`src/rtl/clk_div_ctrl_if.sv`:
```
// Ratio-change handshake bundle between requesters and the clock divider controller.
interface clk_div_ctrl_if #(
    parameter int DIV_RATIO_WIDTH = 8
);
    logic                       i_req0;
    logic                       i_req1;
    logic [DIV_RATIO_WIDTH-1:0] i_ratio0;
    logic [DIV_RATIO_WIDTH-1:0] i_ratio1;
    logic                       o_ack0;
    logic                       o_ack1;
    logic [DIV_RATIO_WIDTH-1:0] o_div_ratio;
    logic                       o_clk_en;
    logic                       o_busy;
    logic                       o_bypass;

    modport master (
        output i_req0, i_req1, i_ratio0, i_ratio1,
        input  o_ack0, o_ack1, o_div_ratio, o_clk_en, o_busy, o_bypass
    );

    modport slave (
        input  i_req0, i_req1, i_ratio0, i_ratio1,
        output o_ack0, o_ack1, o_div_ratio, o_clk_en, o_busy, o_bypass
    );
endinterface

```
`src/rtl/clk_div_ctrl.sv`:
```
// Glitch-safe divide-ratio controller: gates the divider, loads the new ratio, settles, then acks.
// Define CLK_DIV_CTRL_RR_EN for round-robin arbitration; otherwise requester 0 has fixed priority.
module clk_div_ctrl #(
    parameter int DIV_RATIO_WIDTH = 8,
    parameter int DEFAULT_RATIO   = 8,
    parameter int SETTLE_CYCLES   = 4
) (
    input logic           i_ref_clk,
    input logic           i_rst_n,
    clk_div_ctrl_if.slave bus
);

    typedef enum logic [2:0] {START, IDLE, GATE, LOAD, SETTLE, ACK} state_t;

    localparam logic [DIV_RATIO_WIDTH-1:0] RESET_RATIO = DIV_RATIO_WIDTH'(DEFAULT_RATIO);
    localparam logic [3:0]                 SETTLE_LAST = 4'(SETTLE_CYCLES - 1);

    state_t                     state_q, state_d;
    logic [DIV_RATIO_WIDTH-1:0] div_ratio_q, div_ratio_d;
    logic                       clk_en_q, clk_en_d;
    logic                       busy_q, busy_d;
    logic [3:0]                 cnt_q, cnt_d;
    logic                       win_idx_q, win_idx_d;
    logic [DIV_RATIO_WIDTH-1:0] win_ratio_q, win_ratio_d;
    logic                       has_win_q, has_win_d;
    logic                       ack0, ack1;
    logic                       pick1;
    logic [DIV_RATIO_WIDTH-1:0] pick_ratio;

`ifdef CLK_DIV_CTRL_RR_EN
    // ptr_q holds the index served last, so the other requester wins a tie.
    logic ptr_q, ptr_d;
    assign pick1 = bus.i_req1 & (~bus.i_req0 | ~ptr_q);
`else
    assign pick1 = bus.i_req1 & ~bus.i_req0;
`endif
    assign pick_ratio = pick1 ? bus.i_ratio1 : bus.i_ratio0;

    always_comb begin
        state_d     = state_q;
        div_ratio_d = div_ratio_q;
        clk_en_d    = clk_en_q;
        busy_d      = busy_q;
        cnt_d       = cnt_q;
        win_idx_d   = win_idx_q;
        win_ratio_d = win_ratio_q;
        has_win_d   = has_win_q;
        ack0        = 1'b0;
        ack1        = 1'b0;
`ifdef CLK_DIV_CTRL_RR_EN
        ptr_d       = ptr_q;
`endif
        case (state_q)
            START: begin
                clk_en_d  = 1'b1;
                cnt_d     = 4'd0;
                has_win_d = 1'b0;
                state_d   = SETTLE;
            end
            IDLE: begin
                if (bus.i_req0 || bus.i_req1) begin
                    win_idx_d   = pick1;
                    win_ratio_d = pick_ratio;
                    has_win_d   = 1'b1;
                    busy_d      = 1'b1;
                    if (pick_ratio == div_ratio_q) begin
                        state_d = ACK;
                    end else begin
                        clk_en_d = 1'b0;
                        state_d  = GATE;
                    end
                end
            end
            GATE: begin
                div_ratio_d = win_ratio_q;
                state_d     = LOAD;
            end
            LOAD: begin
                clk_en_d = 1'b1;
                cnt_d    = 4'd0;
                state_d  = SETTLE;
            end
            SETTLE: begin
                cnt_d = cnt_q + 4'd1;
                if (cnt_q == SETTLE_LAST) begin
                    if (has_win_q) begin
                        state_d = ACK;
                    end else begin
                        busy_d  = 1'b0;
                        state_d = IDLE;
                    end
                end
            end
            ACK: begin
                ack0      = ~win_idx_q;
                ack1      = win_idx_q;
                busy_d    = 1'b0;
                has_win_d = 1'b0;
                state_d   = IDLE;
`ifdef CLK_DIV_CTRL_RR_EN
                ptr_d     = win_idx_q;
`endif
            end
            default: state_d = START;
        endcase
    end

    always_ff @(posedge i_ref_clk or negedge i_rst_n) begin
        if (!i_rst_n) begin
            state_q     <= START;
            div_ratio_q <= RESET_RATIO;
            clk_en_q    <= 1'b0;
            busy_q      <= 1'b1;
            cnt_q       <= 4'd0;
            win_idx_q   <= 1'b0;
            win_ratio_q <= RESET_RATIO;
            has_win_q   <= 1'b0;
`ifdef CLK_DIV_CTRL_RR_EN
            ptr_q       <= 1'b1;
`endif
        end else begin
            state_q     <= state_d;
            div_ratio_q <= div_ratio_d;
            clk_en_q    <= clk_en_d;
            busy_q      <= busy_d;
            cnt_q       <= cnt_d;
            win_idx_q   <= win_idx_d;
            win_ratio_q <= win_ratio_d;
            has_win_q   <= has_win_d;
`ifdef CLK_DIV_CTRL_RR_EN
            ptr_q       <= ptr_d;
`endif
        end
    end

    assign bus.o_ack0      = ack0;
    assign bus.o_ack1      = ack1;
    assign bus.o_div_ratio = div_ratio_q;
    assign bus.o_clk_en    = clk_en_q;
    assign bus.o_busy      = busy_q;
    assign bus.o_bypass    = (div_ratio_q < DIV_RATIO_WIDTH'(2));

endmodule

```
`src/flat_wrapper.sv`:
```
// flat-port wrapper written by rule: the top's interface ports become plain ports
module clk_div_ctrl_flat 
#(
    parameter int DIV_RATIO_WIDTH = 8,
    parameter int DEFAULT_RATIO   = 8,
    parameter int SETTLE_CYCLES   = 4
)
  (i_ref_clk, i_rst_n, bus_i_req0, bus_i_req1, bus_i_ratio0, bus_i_ratio1, bus_o_ack0, bus_o_ack1, bus_o_div_ratio, bus_o_clk_en, bus_o_busy, bus_o_bypass);
  clk_div_ctrl_if #(.DIV_RATIO_WIDTH(DIV_RATIO_WIDTH)) bus_i ();
  input logic i_ref_clk;
  input logic i_rst_n;
  input wire logic [$bits(bus_i.i_req0)-1:0] bus_i_req0;
  input wire logic [$bits(bus_i.i_req1)-1:0] bus_i_req1;
  input wire logic [$bits(bus_i.i_ratio0)-1:0] bus_i_ratio0;
  input wire logic [$bits(bus_i.i_ratio1)-1:0] bus_i_ratio1;
  output wire logic [$bits(bus_i.o_ack0)-1:0] bus_o_ack0;
  output wire logic [$bits(bus_i.o_ack1)-1:0] bus_o_ack1;
  output wire logic [$bits(bus_i.o_div_ratio)-1:0] bus_o_div_ratio;
  output wire logic [$bits(bus_i.o_clk_en)-1:0] bus_o_clk_en;
  output wire logic [$bits(bus_i.o_busy)-1:0] bus_o_busy;
  output wire logic [$bits(bus_i.o_bypass)-1:0] bus_o_bypass;
  assign bus_i.i_req0 = bus_i_req0;
  assign bus_i.i_req1 = bus_i_req1;
  assign bus_i.i_ratio0 = bus_i_ratio0;
  assign bus_i.i_ratio1 = bus_i_ratio1;
  assign bus_o_ack0 = bus_i.o_ack0;
  assign bus_o_ack1 = bus_i.o_ack1;
  assign bus_o_div_ratio = bus_i.o_div_ratio;
  assign bus_o_clk_en = bus_i.o_clk_en;
  assign bus_o_busy = bus_i.o_busy;
  assign bus_o_bypass = bus_i.o_bypass;
  clk_div_ctrl #(.DIV_RATIO_WIDTH(DIV_RATIO_WIDTH), .DEFAULT_RATIO(DEFAULT_RATIO), .SETTLE_CYCLES(SETTLE_CYCLES)) u_core (.i_ref_clk(i_ref_clk), .i_rst_n(i_rst_n), .bus(bus_i));
endmodule
```
`config.mk`:
```
export PLATFORM = asap7
export DESIGN_NAME = clk_div_ctrl_flat
export DESIGN_NICKNAME = d
export VERILOG_FILES = /design/src/rtl/clk_div_ctrl_if.sv /design/src/rtl/clk_div_ctrl.sv /design/src/flat_wrapper.sv
export SDC_FILE = /design/constraint.sdc
export NUM_CORES = 1
export LEC_CHECK = 0
export BUFFER_PORTS_ARGS = -buffer_cell BUFx2_ASAP7_75t_R
export CAP_MARGIN = 5
export CORE_ASPECT_RATIO = 1.4
export CORE_MARGIN = 1
export CORE_UTILIZATION = 56
export CORNER = TC
export DETAILED_ROUTE_END_ITERATION = 16
export GPL_TIMING_DRIVEN = 1
export PLACE_DENSITY = 0.9
export SYNTH_ARGS = -nofsm -noshare
export SYNTH_HDL_FRONTEND = slang
export SYNTH_SLANG_ARGS = --single-unit
```
`constraint.sdc`:
```
# times in ps, capacitances in fF
create_clock -name i_ref_clk -period 370 [get_ports i_ref_clk]
set_input_delay 55.5 -clock i_ref_clk [delete_from_list [all_inputs] [get_ports i_ref_clk]]
set_output_delay 55.5 -clock i_ref_clk [all_outputs]
set_load 1 [all_outputs]
```
`asap7_excerpts/config.mk`:
```
# Some lines of asap7/config.mk
# The design's config.mk overrides what is set with ?=.
export DONT_USE_CELLS          = *x1p*_ASAP7* *xp*_ASAP7*
export DONT_USE_CELLS          += SDF* ICG*
export PLACE_DENSITY ?= 0.60
export MIN_ROUTING_LAYER       ?= M2
export MIN_CLK_ROUTING_LAYER   ?= M4
export MAX_ROUTING_LAYER       ?= M7
```
`asap7_excerpts/tech.lef`:
```
# Some lines of asap7/lef/asap7_tech_1x_201209.lef
LAYER M1
  TYPE ROUTING ;
  DIRECTION VERTICAL ;
  PITCH 0.036 ;
  WIDTH 0.018 ;
END M1
LAYER M2
  TYPE ROUTING ;
  DIRECTION HORIZONTAL ;
  WIDTH 0.018 ;
  PITCH 0.045 0.036 ;
END M2
LAYER M3
  TYPE ROUTING ;
  DIRECTION VERTICAL ;
  PITCH 0.036 ;
  WIDTH 0.018 ;
END M3
LAYER M4
  TYPE ROUTING ;
  DIRECTION HORIZONTAL ;
  PITCH 0.048 ;
  WIDTH 0.024 ;
END M4
LAYER M5
  TYPE ROUTING ;
  DIRECTION VERTICAL ;
  PITCH 0.048 ;
  WIDTH 0.024 ;
END M5
LAYER M6
  TYPE ROUTING ;
  DIRECTION HORIZONTAL ;
  PITCH 0.064 ;
  WIDTH 0.032 ;
END M6
LAYER M7
  TYPE ROUTING ;
  DIRECTION VERTICAL ;
  PITCH 0.064 ;
  WIDTH 0.032 ;
  TYPE ROUTING ;
  DIRECTION VERTICAL ;
END M7
# Some lines of asap7/lef/asap7sc7p5t_28_R_1x_220121a.lef
SITE asap7sc7p5t
  CLASS CORE ;
  SIZE 0.054 BY 0.270 ;
END asap7sc7p5t
```
`asap7_excerpts/setRC.tcl`:
```
# Some lines of asap7/setRC.tcl
# Resistance in kohm and capacitance in fF, per um of wire. Final timing uses extracted values instead.
set_layer_rc -layer M2 -resistance 4.62311E-02 -capacitance 1.84542E-01
set_layer_rc -layer M3 -resistance 3.63251E-02 -capacitance 1.53955E-01
set_layer_rc -layer M4 -resistance 2.03083E-02 -capacitance 1.89434E-01
set_layer_rc -layer M5 -resistance 1.93005E-02 -capacitance 1.71593E-01
set_layer_rc -layer M6 -resistance 1.18619E-02 -capacitance 1.76146E-01
set_layer_rc -layer M7 -resistance 1.25311E-02 -capacitance 1.47030E-01
set_wire_rc -signal -resistance 3.23151E-02 -capacitance 1.73323E-01
set_wire_rc -clock -resistance 5.13971E-02 -capacitance 1.44549E-01
```
`asap7_excerpts/cells.lib`:
```
/* Excerpt of the cell library that the flow read, with its values unchanged. It holds, for a
   selection of cell families, the type with the most total area after synthesis of the first run.
   Some cells of the worst setup path after layout of the first run are included. Delay tables are
   given for some arcs of that path, cut to the rows and columns near its slews and loads. Where
   several tables fit an arc's edges, the slowest sets its delay; tables that set no delay on this
   path are left out. Further tables are examples, with their first few index points only. Units and
   nominal conditions, the same in each file, are given once. Other cells, attributes and tables are
   omitted. */
/* asap7/lib/NLDM/asap7sc7p5t_AO_RVT_TT_nldm_211120.lib.gz */
library (asap7sc7p5t_AO_RVT_TT_nldm_211120) {
  delay_model : table_lookup;
  capacitive_load_unit (1,ff);
  leakage_power_unit : "1pW";
  time_unit : "1ps";
  voltage_unit : "1V";
  input_threshold_pct_fall : 50;
  input_threshold_pct_rise : 50;
  nom_temperature : 25;
  nom_voltage : 0.7;
  output_threshold_pct_fall : 50;
  output_threshold_pct_rise : 50;
  slew_lower_threshold_pct_fall : 10;
  slew_lower_threshold_pct_rise : 10;
  slew_upper_threshold_pct_fall : 90;
  slew_upper_threshold_pct_rise : 90;
  operating_conditions (PVT_0P7V_25C) {
    process : 1;
    temperature : 25;
    voltage : 0.7;
  }
  lu_table_template (delay_template_7x7_x1) {
    variable_1 : input_net_transition;
    variable_2 : total_output_net_capacitance;
  }
  cell (AO221x2_ASAP7_75t_R) {
    area : 0.16038;
    pin (Y) {
      direction : output;
      function : "(A1 * A2) + (B1 * B2) + (C)";
      timing () {
        related_pin : "B1";
        timing_sense : positive_unate;
        timing_type : combinational;
        when : "(A1 * !A2 * B2 * !C)";
        cell_rise (delay_template_7x7_x1) {
          index_1 ("20, 40");
          index_2 ("1.44, 2.88");
          values ( \
            "32.763, 36.996", \
            "39.0174, 43.2455" \
          );
        }
      }
    }
    pin (A1) {
      direction : input;
      capacitance : 0.47135;
    }
    pin (A2) {
      direction : input;
      capacitance : 0.437134;
    }
    pin (B1) {
      direction : input;
      capacitance : 0.517559;
    }
    pin (B2) {
      direction : input;
      capacitance : 0.484716;
    }
    pin (C) {
      direction : input;
      capacitance : 0.481283;
    }
  }
}
/* asap7/lib/NLDM/asap7sc7p5t_INVBUF_RVT_TT_nldm_220122.lib.gz */
library (asap7sc7p5t_INVBUF_RVT_TT_nldm_211120) {
  lu_table_template (delay_template_7x7_x1) {
    variable_1 : input_net_transition;
    variable_2 : total_output_net_capacitance;
  }
  cell (INVx1_ASAP7_75t_R) {
    area : 0.04374;
    pin (Y) {
      direction : output;
      function : "!A";
      timing () {
        related_pin : "A";
        timing_sense : negative_unate;
        timing_type : combinational;
        cell_rise (delay_template_7x7_x1) {
          index_1 ("20, 40, 80, 160, 320");
          index_2 ("0.72, 1.44, 2.88, 5.76");
          values ( \
            "11.5932, 15.2686, 21.1646, 32.4575", \
            "15.6899, 20.6986, 28.2361, 39.9619", \
            "21.0838, 28.1233, 38.7407, 54.3196", \
            "28.5652, 38.3047, 53.061, 74.7708", \
            "38.8422, 52.0426, 72.259, 102.852" \
          );
        }
      }
    }
    pin (A) {
      direction : input;
      capacitance : 0.619928;
    }
  }
}
/* asap7/lib/NLDM/asap7sc7p5t_OA_RVT_TT_nldm_211120.lib.gz */
library (asap7sc7p5t_OA_RVT_TT_nldm_211120) {
  cell (OA21x2_ASAP7_75t_R) {
    area : 0.10206;
    leakage_power () {
      value : 177.822;
    }
    pin (Y) {
      direction : output;
      function : "(A1 * B) + (A2 * B)";
    }
    pin (A1) {
      direction : input;
      capacitance : 0.554684;
    }
    pin (A2) {
      direction : input;
      capacitance : 0.584891;
    }
    pin (B) {
      direction : input;
      capacitance : 0.572654;
    }
  }
}
/* asap7/lib/NLDM/asap7sc7p5t_SEQ_RVT_TT_nldm_220123.lib */
library (asap7sc7p5t_SEQ_RVT_TT_nldm_220123) {
  lu_table_template (delay_template_7x7) {
    variable_1 : input_net_transition;
    variable_2 : total_output_net_capacitance;
  }
  power_lut_template (passive_power_template_7x1) {
    variable_1 : input_transition_time;
  }
  cell (DFFASRHQNx1_ASAP7_75t_R) {
    area : 0.37908;
    leakage_power () {
      value : 288.555;
    }
    pin (QN) {
      direction : output;
      function : "IQN";
      timing () {
        related_pin : "CLK";
        timing_sense : non_unate;
        timing_type : rising_edge;
        cell_fall (delay_template_7x7) {
          index_1 ("40, 80");
          index_2 ("0.72, 1.44, 2.88, 5.76");
          values ( \
            "63.0432, 68.8819, 77.9739, 91.4094", \
            "71.2421, 77.1001, 86.1947, 99.6339" \
          );
        }
      }
    }
    pin (CLK) {
      direction : input;
      capacitance : 0.462899;
      internal_power () {
        when : "(!D * !RESETN * !SETN * !QN)";
        rise_power (passive_power_template_7x1) {
          index_1 ("5, 10, 20");
          values ( \
            "0.267014, 0.264108, 0.259228" \
          );
        }
      }
    }
    pin (D) {
      direction : input;
      capacitance : 0.561679;
    }
    pin (RESETN) {
      direction : input;
      capacitance : 0.73979;
    }
    pin (SETN) {
      direction : input;
      capacitance : 1.07945;
    }
    ff (IQN,IQNN) {
      clear : "!SETN";
      clocked_on : "CLK";
      next_state : "!D";
      preset : "!RESETN";
    }
  }
}
/* asap7/lib/NLDM/asap7sc7p5t_SIMPLE_RVT_TT_nldm_211120.lib.gz */
library (asap7sc7p5t_SIMPLE_RVT_TT_nldm_211120) {
  lu_table_template (delay_template_7x7_x1) {
    variable_1 : input_net_transition;
    variable_2 : total_output_net_capacitance;
  }
  power_lut_template (power_template_7x7_x1) {
    variable_1 : input_transition_time;
    variable_2 : total_output_net_capacitance;
  }
  cell (AND3x1_ASAP7_75t_R) {
    area : 0.08748;
    leakage_power () {
      value : 100.76;
    }
    pin (Y) {
      direction : output;
      function : "(A * B * C)";
      timing () {
        related_pin : "A";
        timing_sense : positive_unate;
        timing_type : combinational;
        cell_rise (delay_template_7x7_x1) {
          index_1 ("20, 40, 80, 160");
          index_2 ("5.76, 11.52");
          values ( \
            "48.0587, 70.9473", \
            "53.1461, 75.9972", \
            "60.032, 83.1851", \
            "69.4922, 92.6312" \
          );
        }
      }
      internal_power () {
        related_pin : "C";
        rise_power (power_template_7x7_x1) {
          index_1 ("5, 10");
          index_2 ("0.72, 1.44");
          values ( \
            "0.0961498, 0.100344", \
            "0.092988, 0.09699" \
          );
        }
      }
    }
    pin (A) {
      direction : input;
      capacitance : 0.589755;
    }
    pin (B) {
      direction : input;
      capacitance : 0.553015;
    }
    pin (C) {
      direction : input;
      capacitance : 0.55229;
    }
  }
  cell (NAND2x1_ASAP7_75t_R) {
    area : 0.08748;
    leakage_power () {
      value : 91.2355;
    }
    pin (Y) {
      direction : output;
      function : "(!A) + (!B)";
      timing () {
        related_pin : "A";
        timing_sense : negative_unate;
        timing_type : combinational;
        cell_fall (delay_template_7x7_x1) {
          index_1 ("20, 40, 80");
          index_2 ("11.52, 23.04");
          values ( \
            "42.3261, 75.2554", \
            "47.2905, 80.2345", \
            "56.6533, 89.7456" \
          );
        }
      }
    }
    pin (A) {
      direction : input;
      capacitance : 0.990183;
    }
    pin (B) {
      direction : input;
      capacitance : 0.990331;
    }
  }
}
```
### The excerpt's cells in the synthesized netlist of the first run

Instances and area
* DFFASRHQNx1: count 27, total area 10.235 µm²
* AND3x1: count 17, total area 1.487 µm²
* OA21x2: count 14, total area 1.429 µm²
* NAND2x1: count 15, total area 1.312 µm²
* INVx1: count 25, total area 1.094 µm²
* AO221x2: count 2, total area 0.321 µm²
* other types (29): count 86, total area 9.739 µm²
* total: count 186, total area 25.617 µm²

### Cell delays on the worst setup path of the routed design of the first run

Loads are pin plus wire capacitance. Wire resistance can move a delay away from a plain table lookup.

* kind: register to register
* clock arrival at the launching flip-flop: 51.3 ps

Arcs
* DFFASRHQNx1: pins CLK -> QN, edges rise -> fall, wire delay to the input 0.0 ps, slew at the input 43.9 ps, load capacitance 1.46 fF, arc delay 69.8 ps
* INVx1: pins A -> Y, edges fall -> rise, wire delay to the input 0.2 ps, slew at the input 27.9 ps, load capacitance 4.77 fF, arc delay 31.2 ps
* AND3x1: pins A -> Y, edges rise -> rise, wire delay to the input 0.5 ps, slew at the input 48.1 ps, load capacitance 7.60 fF, arc delay 60.9 ps
* NAND2x1: pins A -> Y, edges rise -> fall, wire delay to the input 1.9 ps, slew at the input 75.9 ps, load capacitance 13.68 fF, arc delay 61.1 ps
* INVx1: pins A -> Y, edges fall -> rise, wire delay to the input 1.5 ps, slew at the input 96.5 ps, load capacitance 1.51 fF, arc delay 30.8 ps
* AO221x2: pins B1 -> Y, edges rise -> rise, wire delay to the input 0.1 ps, slew at the input 36.0 ps, load capacitance 1.09 fF, arc delay 36.7 ps

* arrival: 346.0 ps
* required time: 404.4 ps
* slack: 58.4 ps

==> impl_metrics.env, run 1 <==
export IMPL_tns_ps=0
export IMPL_period_needed_ps=312
export IMPL_cts_max_path_buffers=2
export IMPL_hold_buffers=0
export IMPL_synth_cell_type_count=35
export IMPL_die_x_um=7.72
export IMPL_yosysSeqAreaShare_pct=40.0
export IMPL_routed_wl_m4_um=51
export IMPL_synth_area_leader_cell="DFFASRHQNx1"
export IMPL_vias=1914
export IMPL_reg2reg_slack_ps=58
export IMPL_hold_path_class="input pin to asynchronous set/reset pin"
export IMPL_dieArea_um2=77.2
export IMPL_worstMarginPinSlew_ps=151
export IMPL_syn_to_final_growth_pct=16.8
export IMPL_wl_m2_um=154
export IMPL_fp_row_count=29
export IMPL_wl_um=485
export IMPL_setup_viol=0
export IMPL_reg2regPathDepth=5
export IMPL_htree_num_levels=1
export IMPL_dr_first_iter_drc_count=49
export IMPL_drc_errors=0
export IMPL_path_clk_slew_ps=44
export IMPL_io_pins=33
export IMPL_synthCells=186
export IMPL_ir_worst_vdd_uv=5710
export IMPL_routedWlPerCell_um=1.63
export IMPL_drv_cap=0
export IMPL_gr_total_overflow=0
export IMPL_rr_endpoint="u_core.state_q[2]"
export IMPL_clk_latency_ps=51
export IMPL_status="completed"
export IMPL_p_leak_uw=0.0200
export IMPL_m3_length_um=256
export IMPL_cts_setup_buffers=0
export IMPL_nets=260
export IMPL_gp_congestion=0.548
export IMPL_synth_top_area_share_pct=40.0
export IMPL_drive_gt1_share_pct=33.9
export IMPL_slew_headroom_pct=52.8
export IMPL_cts_num_sinks=27
export IMPL_cp_max_fo=14
export IMPL_ant_nets=0
export IMPL_dp_hpwl_um=380
export IMPL_drv_slew=0
export IMPL_cts_made_buffers=3
export IMPL_ys_seq_elements=27
export IMPL_ys_top_cells_by_area="DFFASRHQNx1, AND3x1, OA21x2"
export IMPL_finClkSkew_ps=5.62
export IMPL_rsz0062_at_grt="no"
export IMPL_ctsResizeCount=0
export IMPL_finalInstanceArea_um2=29.9
export IMPL_reg2reg_from="u_core.state_q[0]"
export IMPL_via_per_inst=6.44
export IMPL_port_buffers=32
export IMPL_grt_pass1_vias=1847
export IMPL_grt_use_total_pct=7.90
export IMPL_required_ps=404
export IMPL_utilization_pct=67.4
export IMPL_min_period_over_period_pct=84.2
export IMPL_cts_tree="done"
export IMPL_grt_pass1_wl_um=781
export IMPL_fmax_ghz=3.21
export IMPL_die_h_um=10.0
export IMPL_worstPathArrival_ps=346
export IMPL_dr_pass1_iters=3
export IMPL_diodes=0
export IMPL_fillers=243
export IMPL_syn_area_um2=25.6
export IMPL_crit_type="register to register"
export IMPL_ctsRootBufferMaster="BUFx2"
export IMPL_yosysWarnings=1
export IMPL_grt_max_degree=28
export IMPL_place_area_um2=29.6
export IMPL_final_hold_viol_count=0
export IMPL_startpoint_type="register"
export IMPL_syn_avg_cell_area_um2=0.138
export IMPL_start_util_pct=57.7
export IMPL_core_um2=44.4
export IMPL_cellPowerDensity_mw_per_mm2=13900
export IMPL_worst_setup_path_end_kind="register"
## report_power, final
| group | switching [uW] | total, uW | internal [uW] |
|---|---|---|---|
| logic | 95.5 | 202 | 107 |
| registers | 36.2 | 177 | 141 |
| clock network | 24.7 | 35.7 | 11.1 |
## cell families after synthesis
| logic type | count (synthesis) | synth area share (%) |
|---|---|---|
| and+or+nand+nor | 64 | 25.1 |
| AOI/OAI and AO/OA | 48 | 20.7 |
| buffers and inverters | 41 | 11.0 |
| DFF | 27 | 40.0 |
| xor gates and xnor gates | 5 | 3.13 |
| other | 1 | 0.171 |
## layout by cell type (no fill, tap or decap)
cell type	n
TIEHIx1	27
XNOR2x2	5
AND2x2	3
OA211x2	6
AO221x2	2
INVx8	1
AND3x4	1
BUFx2	36
INVx2	3
NAND2x2	1
OR2x2	1
OR3x1	5
AO32x1	3
AND4x1	9
DFFASRHQNx1	27
AND3x1	17
OA21x2	14
NOR2x1	3
OA22x2	1
INVx3	1
OR2x4	1
AO21x1	9
BUFx3	2
NAND2x1	15
AO22x1	1
INVx1	25
AND5x2	2
OAI21x1	3
AOI21x1	8
OR3x2	1
AOI22x1	1
OR4x1	5
## layer usage
metal  GRT usage [%]  vias to the layer above  part of all wire, %
M7                 0                        -                    0
M6                 0                        0                    0
M5              3.17                        0                  4.7
M4              2.55                       20                   11
M3              17.0                      124                   53
M2              15.6                     1051                   32
M1                 -                      719                    -
## through the flow
step	worst slack, ps	hold slack [ps]	std cells	power, uW
after floorplan	103	28.8	212	344
after global placement	70.2	60.0	293	379
after detailed placement	66.1	60.1	293	382
after CTS	63.1	16.8	297	416
after global routing	51.3	14.4	297	430
final	58.4	15.2	297	416
## cell type report
cell class	count	area (um2)	share of cell area, %
timing repair buffer	34	2.51	8.38
multi-input combinational	117	12.5	41.9
clock buffer	4	0.292	0.975
inverter	30	1.49	4.97
tie	27	1.18	3.95
tap	58	1.69	5.65
sequential	27	10.2	34.2
## synth_stat cells
| library cell | n |
|---|---|
| AND2x2 | 3 |
| AND3x1 | 17 |
| AND3x4 | 1 |
| AND4x1 | 9 |
| AND5x2 | 2 |
| AO21x1 | 9 |
| AO221x2 | 2 |
| AO22x1 | 1 |
| AO32x1 | 3 |
| AOI21x1 | 8 |
| AOI22x1 | 1 |
| BUFx12f | 2 |
| BUFx2 | 5 |
| BUFx3 | 2 |
| BUFx4f | 1 |
| BUFx6f | 1 |
| DFFASRHQNx1 | 27 |
| INVx1 | 25 |
| INVx2 | 3 |
| INVx3 | 1 |
| INVx8 | 1 |
| NAND2x1 | 15 |
| NAND2x2 | 1 |
| NOR2x1 | 3 |
| OA211x2 | 6 |
| OA21x2 | 14 |
| OA22x2 | 1 |
| OAI21x1 | 3 |
| OR2x2 | 1 |
| OR2x4 | 1 |
| OR3x1 | 5 |
| OR3x2 | 1 |
| OR4x1 | 5 |
| TIEHIx1 | 1 |
| XNOR2x2 | 5 |
## flip-flops by register name, summed over array words and instances (netlist names)
signal / count
u_core.cnt_q: 4
u_core.has_win_q: 1
u_core.win_ratio_q: 8
u_core.bus.o_busy: 1
u_core.win_idx_q: 1
u_core.state_q: 3
u_core.bus.o_clk_en: 1
u_core.bus.o_div_ratio: 8
## how the worst max path moves through the flow
stage | startpoint | end | slack (ps) | cells after the start
floorplan | u_core.state_q[0] | u_core.win_ratio_q[4] | 103 | 8
global placement | bus_i_req1 | u_core.state_q[0] | 70 | 7
detailed placement | bus_i_req1 | u_core.state_q[0] | 66 | 7
CTS | u_core.state_q[0] | u_core.state_q[2] | 63 | 5
global route | u_core.state_q[0] | u_core.state_q[2] | 51 | 5
finish | u_core.state_q[0] | u_core.state_q[2] | 58 | 5
## worst max-delay path: stages, from the launching register on
cell         delay [ps]
DFFASRHQNx1          70
INVx1                31
AND3x1               61
NAND2x1              61
INVx1                31
AO221x2              37
Power figures use the tool's default switching activity.
==> run 2: changes to the inputs <==
--- a/config.mk
+++ b/config.mk
@@ -5,6 +5,7 @@
 export SDC_FILE = /design/constraint.sdc
 export NUM_CORES = 1
 export LEC_CHECK = 0
+export ABC_AREA = 1
 export BUFFER_PORTS_ARGS = -buffer_cell BUFx2_ASAP7_75t_R
 export CAP_MARGIN = 5
 export CORE_ASPECT_RATIO = 1.4
==> constraint.sdc (replaced) <==
# times in ps, capacitances in fF
create_clock -name i_ref_clk -period 322 [get_ports i_ref_clk]
set_input_delay 48.3 -clock i_ref_clk [delete_from_list [all_inputs] [get_ports i_ref_clk]]
set_output_delay 48.3 -clock i_ref_clk [all_outputs]
set_load 1 [all_outputs]
==> run 2 against run 1 <==
  * Power grew 27%
  * Via count increased by 5.6%
  * Non-clock buffer count grew 3
  * Synthesized cell count increased by 21%
  * Register-to-register slack lost 16 ps
  * Wire length grew 1.4%
  * Sequential power is 11% higher
  * Global-route usage shrank 0.13 points
  * Clock skew up 0.21 ps
  * Clock power increased by 16%
  * Sequential share of layout area fell by 3.8 points
  * Critical path depth up 2
  * Highest routed layer unchanged
==> impl_metrics.env, run 2 <==
export IMPL_status="completed"
export IMPL_worstMarginPinSlew_ps=153
export IMPL_wl_m2_um=169
export IMPL_grt_pass1_wl_um=882
export IMPL_ys_top_cells_by_area="DFFASRHQNx1, OAI21x1, AOI21x1"
export IMPL_via_per_inst=5.86
export IMPL_fillers=265
export IMPL_final_hold_viol_count=0
export IMPL_startpoint_type="register"
export IMPL_diodes=0
export IMPL_cts_tree="done"
export IMPL_synth_adder_area_share_pct=0
export IMPL_synthCells=225
export IMPL_grt_use_total_pct=7.77
export IMPL_wl_um=492
export IMPL_worst_setup_path_end_kind="register"
export IMPL_core_um2=50.6
export IMPL_drv_slew=0
export IMPL_cts_num_sinks=27
export IMPL_nets=304
export IMPL_syn_to_final_growth_pct=15.2
export IMPL_ant_nets=0
export IMPL_setup_viol=0
export IMPL_m3_length_um=270
export IMPL_required_ps=358
export IMPL_die_x_um=8.10
export IMPL_grt_pass1_vias=2008
export IMPL_cp_max_fo=6
export IMPL_cts_setup_buffers=0
export IMPL_synth_simple_area_share_pct=23.9
export IMPL_path_clk_slew_ps=45
export IMPL_drive_gt1_share_pct=23.7
export IMPL_layout_commonest_cell="INVx1"
export IMPL_crit_type="register to register"
export IMPL_cts_made_buffers=3
export IMPL_cpPeakStageDelay_ps=75
export IMPL_synth_cell_type_count=29
export IMPL_hold_buffers=0
export IMPL_vias=2021
export IMPL_worstPathArrival_ps=316
export IMPL_start_util_pct=57.7
export IMPL_grt_max_degree=28
export IMPL_drc_errors=0
export IMPL_htree_num_levels=1
export IMPL_rsz0062_at_grt="no"
export IMPL_synth_top_area_share_pct=35.0
export IMPL_gp_congestion=0.522
export IMPL_port_buffers=32
export IMPL_syn_area_um2=29.2
export IMPL_synth_compound_area_share_pct=27.0
export IMPL_slew_headroom_pct=52.1
export IMPL_drv_cap=0
export IMPL_cpLargestDelayFamily="simple AND/OR/NAND/NOR gates"
export IMPL_dp_hpwl_um=416
export IMPL_ctsResizeCount=0
export IMPL_worstPathCellList="INVx2 -> NOR2x2 -> NAND2x2 -> OR3x1 -> AND2x2 -> OA211x2 -> AOI21x1"
export IMPL_io_pins=33
export IMPL_dr_first_iter_drc_count=33
export IMPL_clk_latency_ps=51
export IMPL_cellPowerDensity_mw_per_mm2=15600
export IMPL_synthArstFlopShare_pct=100
export IMPL_period_needed_ps=279
export IMPL_fmax_ghz=3.58
export IMPL_routed_wl_m4_um=44
export IMPL_synth_ff_type="DFFASRHQNx1"
export IMPL_yosysSeqAreaShare_pct=35.0
export IMPL_finClkSkew_ps=5.83
export IMPL_routedWlPerCell_um=1.43
export IMPL_tns_ps=0
export IMPL_dieArea_um2=85.5
export IMPL_cp_num_buf_inv=1
export IMPL_min_period_over_period_pct=86.7
export IMPL_ir_worst_vdd_uv=3050
export IMPL_whs_ps=9.59
export IMPL_final_cell_mix="INVx1, BUFx2, DFFASRHQNx1, TIEHIx1"
export IMPL_synth_comb_area_leader="compound AO/OA/AOI/OAI gates"
export IMPL_dr_pass1_iters=2
export IMPL_ctsRootBufferMaster="BUFx2"
export IMPL_syn_avg_cell_area_um2=0.130
export IMPL_synthXorXnorAreaFrac_pct=0.549
export IMPL_yosys_top_cells_count="INVx1, DFFASRHQNx1, AO21x1, NOR2x1, OAI21x1"
export IMPL_synth_most_common_cell="INVx1"
export IMPL_cp_slowest_cell="DFFASRHQNx1"
export IMPL_hold_path_class="input pin to asynchronous set/reset pin"
export IMPL_p_leak_uw=0.0209
export IMPL_ys_seq_elements=27
export IMPL_die_h_um=10.5
export IMPL_yosysWarnings=1
export IMPL_gr_total_overflow=0
export IMPL_fp_row_count=31
export IMPL_synth_area_leader_cell="DFFASRHQNx1"
export IMPL_cts_max_path_buffers=2
## run 2: cell type report
type	instances	area [um2]	share of cell area, %
Tap cell	62	1.81	5.37
Timing Repair Buffer	37	2.77	8.23
Multi-Input combinational cell	141	15.0	44.7
Sequential cell	27	10.2	30.4
Inverter	47	2.35	6.97
Clock buffer	4	0.292	0.866
Tie cell	27	1.18	3.51
## run 2: per-stage QoR
| step | instance area (um2) | setup WS, ps | std cells | util, % | total power [uW] |
|---|---|---|---|---|---|
| after floorplan | 30.4 | 65.9 | 251 | - | 435 |
| after global placement | 33.4 | 31.8 | 341 | 65.9 | 486 |
| after detailed placement | 33.4 | 28.4 | 341 | 65.9 | 490 |
| after CTS | 33.7 | 46.7 | 345 | 66.5 | 528 |
| after global routing | 33.7 | 35.4 | 345 | 66.5 | 548 |
| final | 33.7 | 42.8 | 345 | 66.5 | 526 |
## run 2: power by group
group	leakage (uW)	switching [uW]	internal (uW)
Clock	0.000273	28.6	12.8
Combinational	0.0160	156	132
Sequential	0.00462	38.6	158
Total	0.0209	223	303
## run 2: logic make-up after synthesis
kind of cell | Yosys count
and+or+nand+nor | 66
DFF | 27
AOI/OAI and AO/OA | 74
buffers and inverters | 56
xor gates and xnor gates | 1
other | 1
## run 2: routing by layer
layer  vias up  track usage, %  part of all wire (%)
M7           -               0                     0
M6           0               0                     0
M5           0            1.46                   1.6
M4          16            2.40                   8.9
M3          99            17.6                    55
M2        1097            15.9                    34
M1         809               -                     -
## run 2: path summary, 6_finish.rpt
path / to / slack, ps / cells after the start / startpoint
setup / recovery: u_core.state_q[2] / 43 / 7 / u_core.state_q[1]
hold / removal: u_core.bus.o_div_ratio[2] / 10 / 1 / i_rst_n
setup reg to reg: u_core.state_q[2] / 43 / 7 / u_core.state_q[1]
hold reg to reg: u_core.win_ratio_q[6] / 57 / 1 / u_core.win_ratio_q[6]
max in group asynchronous: u_core.bus.o_busy / 251 / 1 / i_rst_n
min in group i_ref_clk: u_core.win_ratio_q[6] / 27 / 4 / bus_i_ratio0[6]
## run 2: worst register-to-register path: cells and delay by family, from the launching register on
family                 cells  stage delay, ps
AO/OA/AOI/OAI              2              52
buffers and inverters      1              23
AND/OR/NAND/NOR            4             115
flip-flops                 1              75
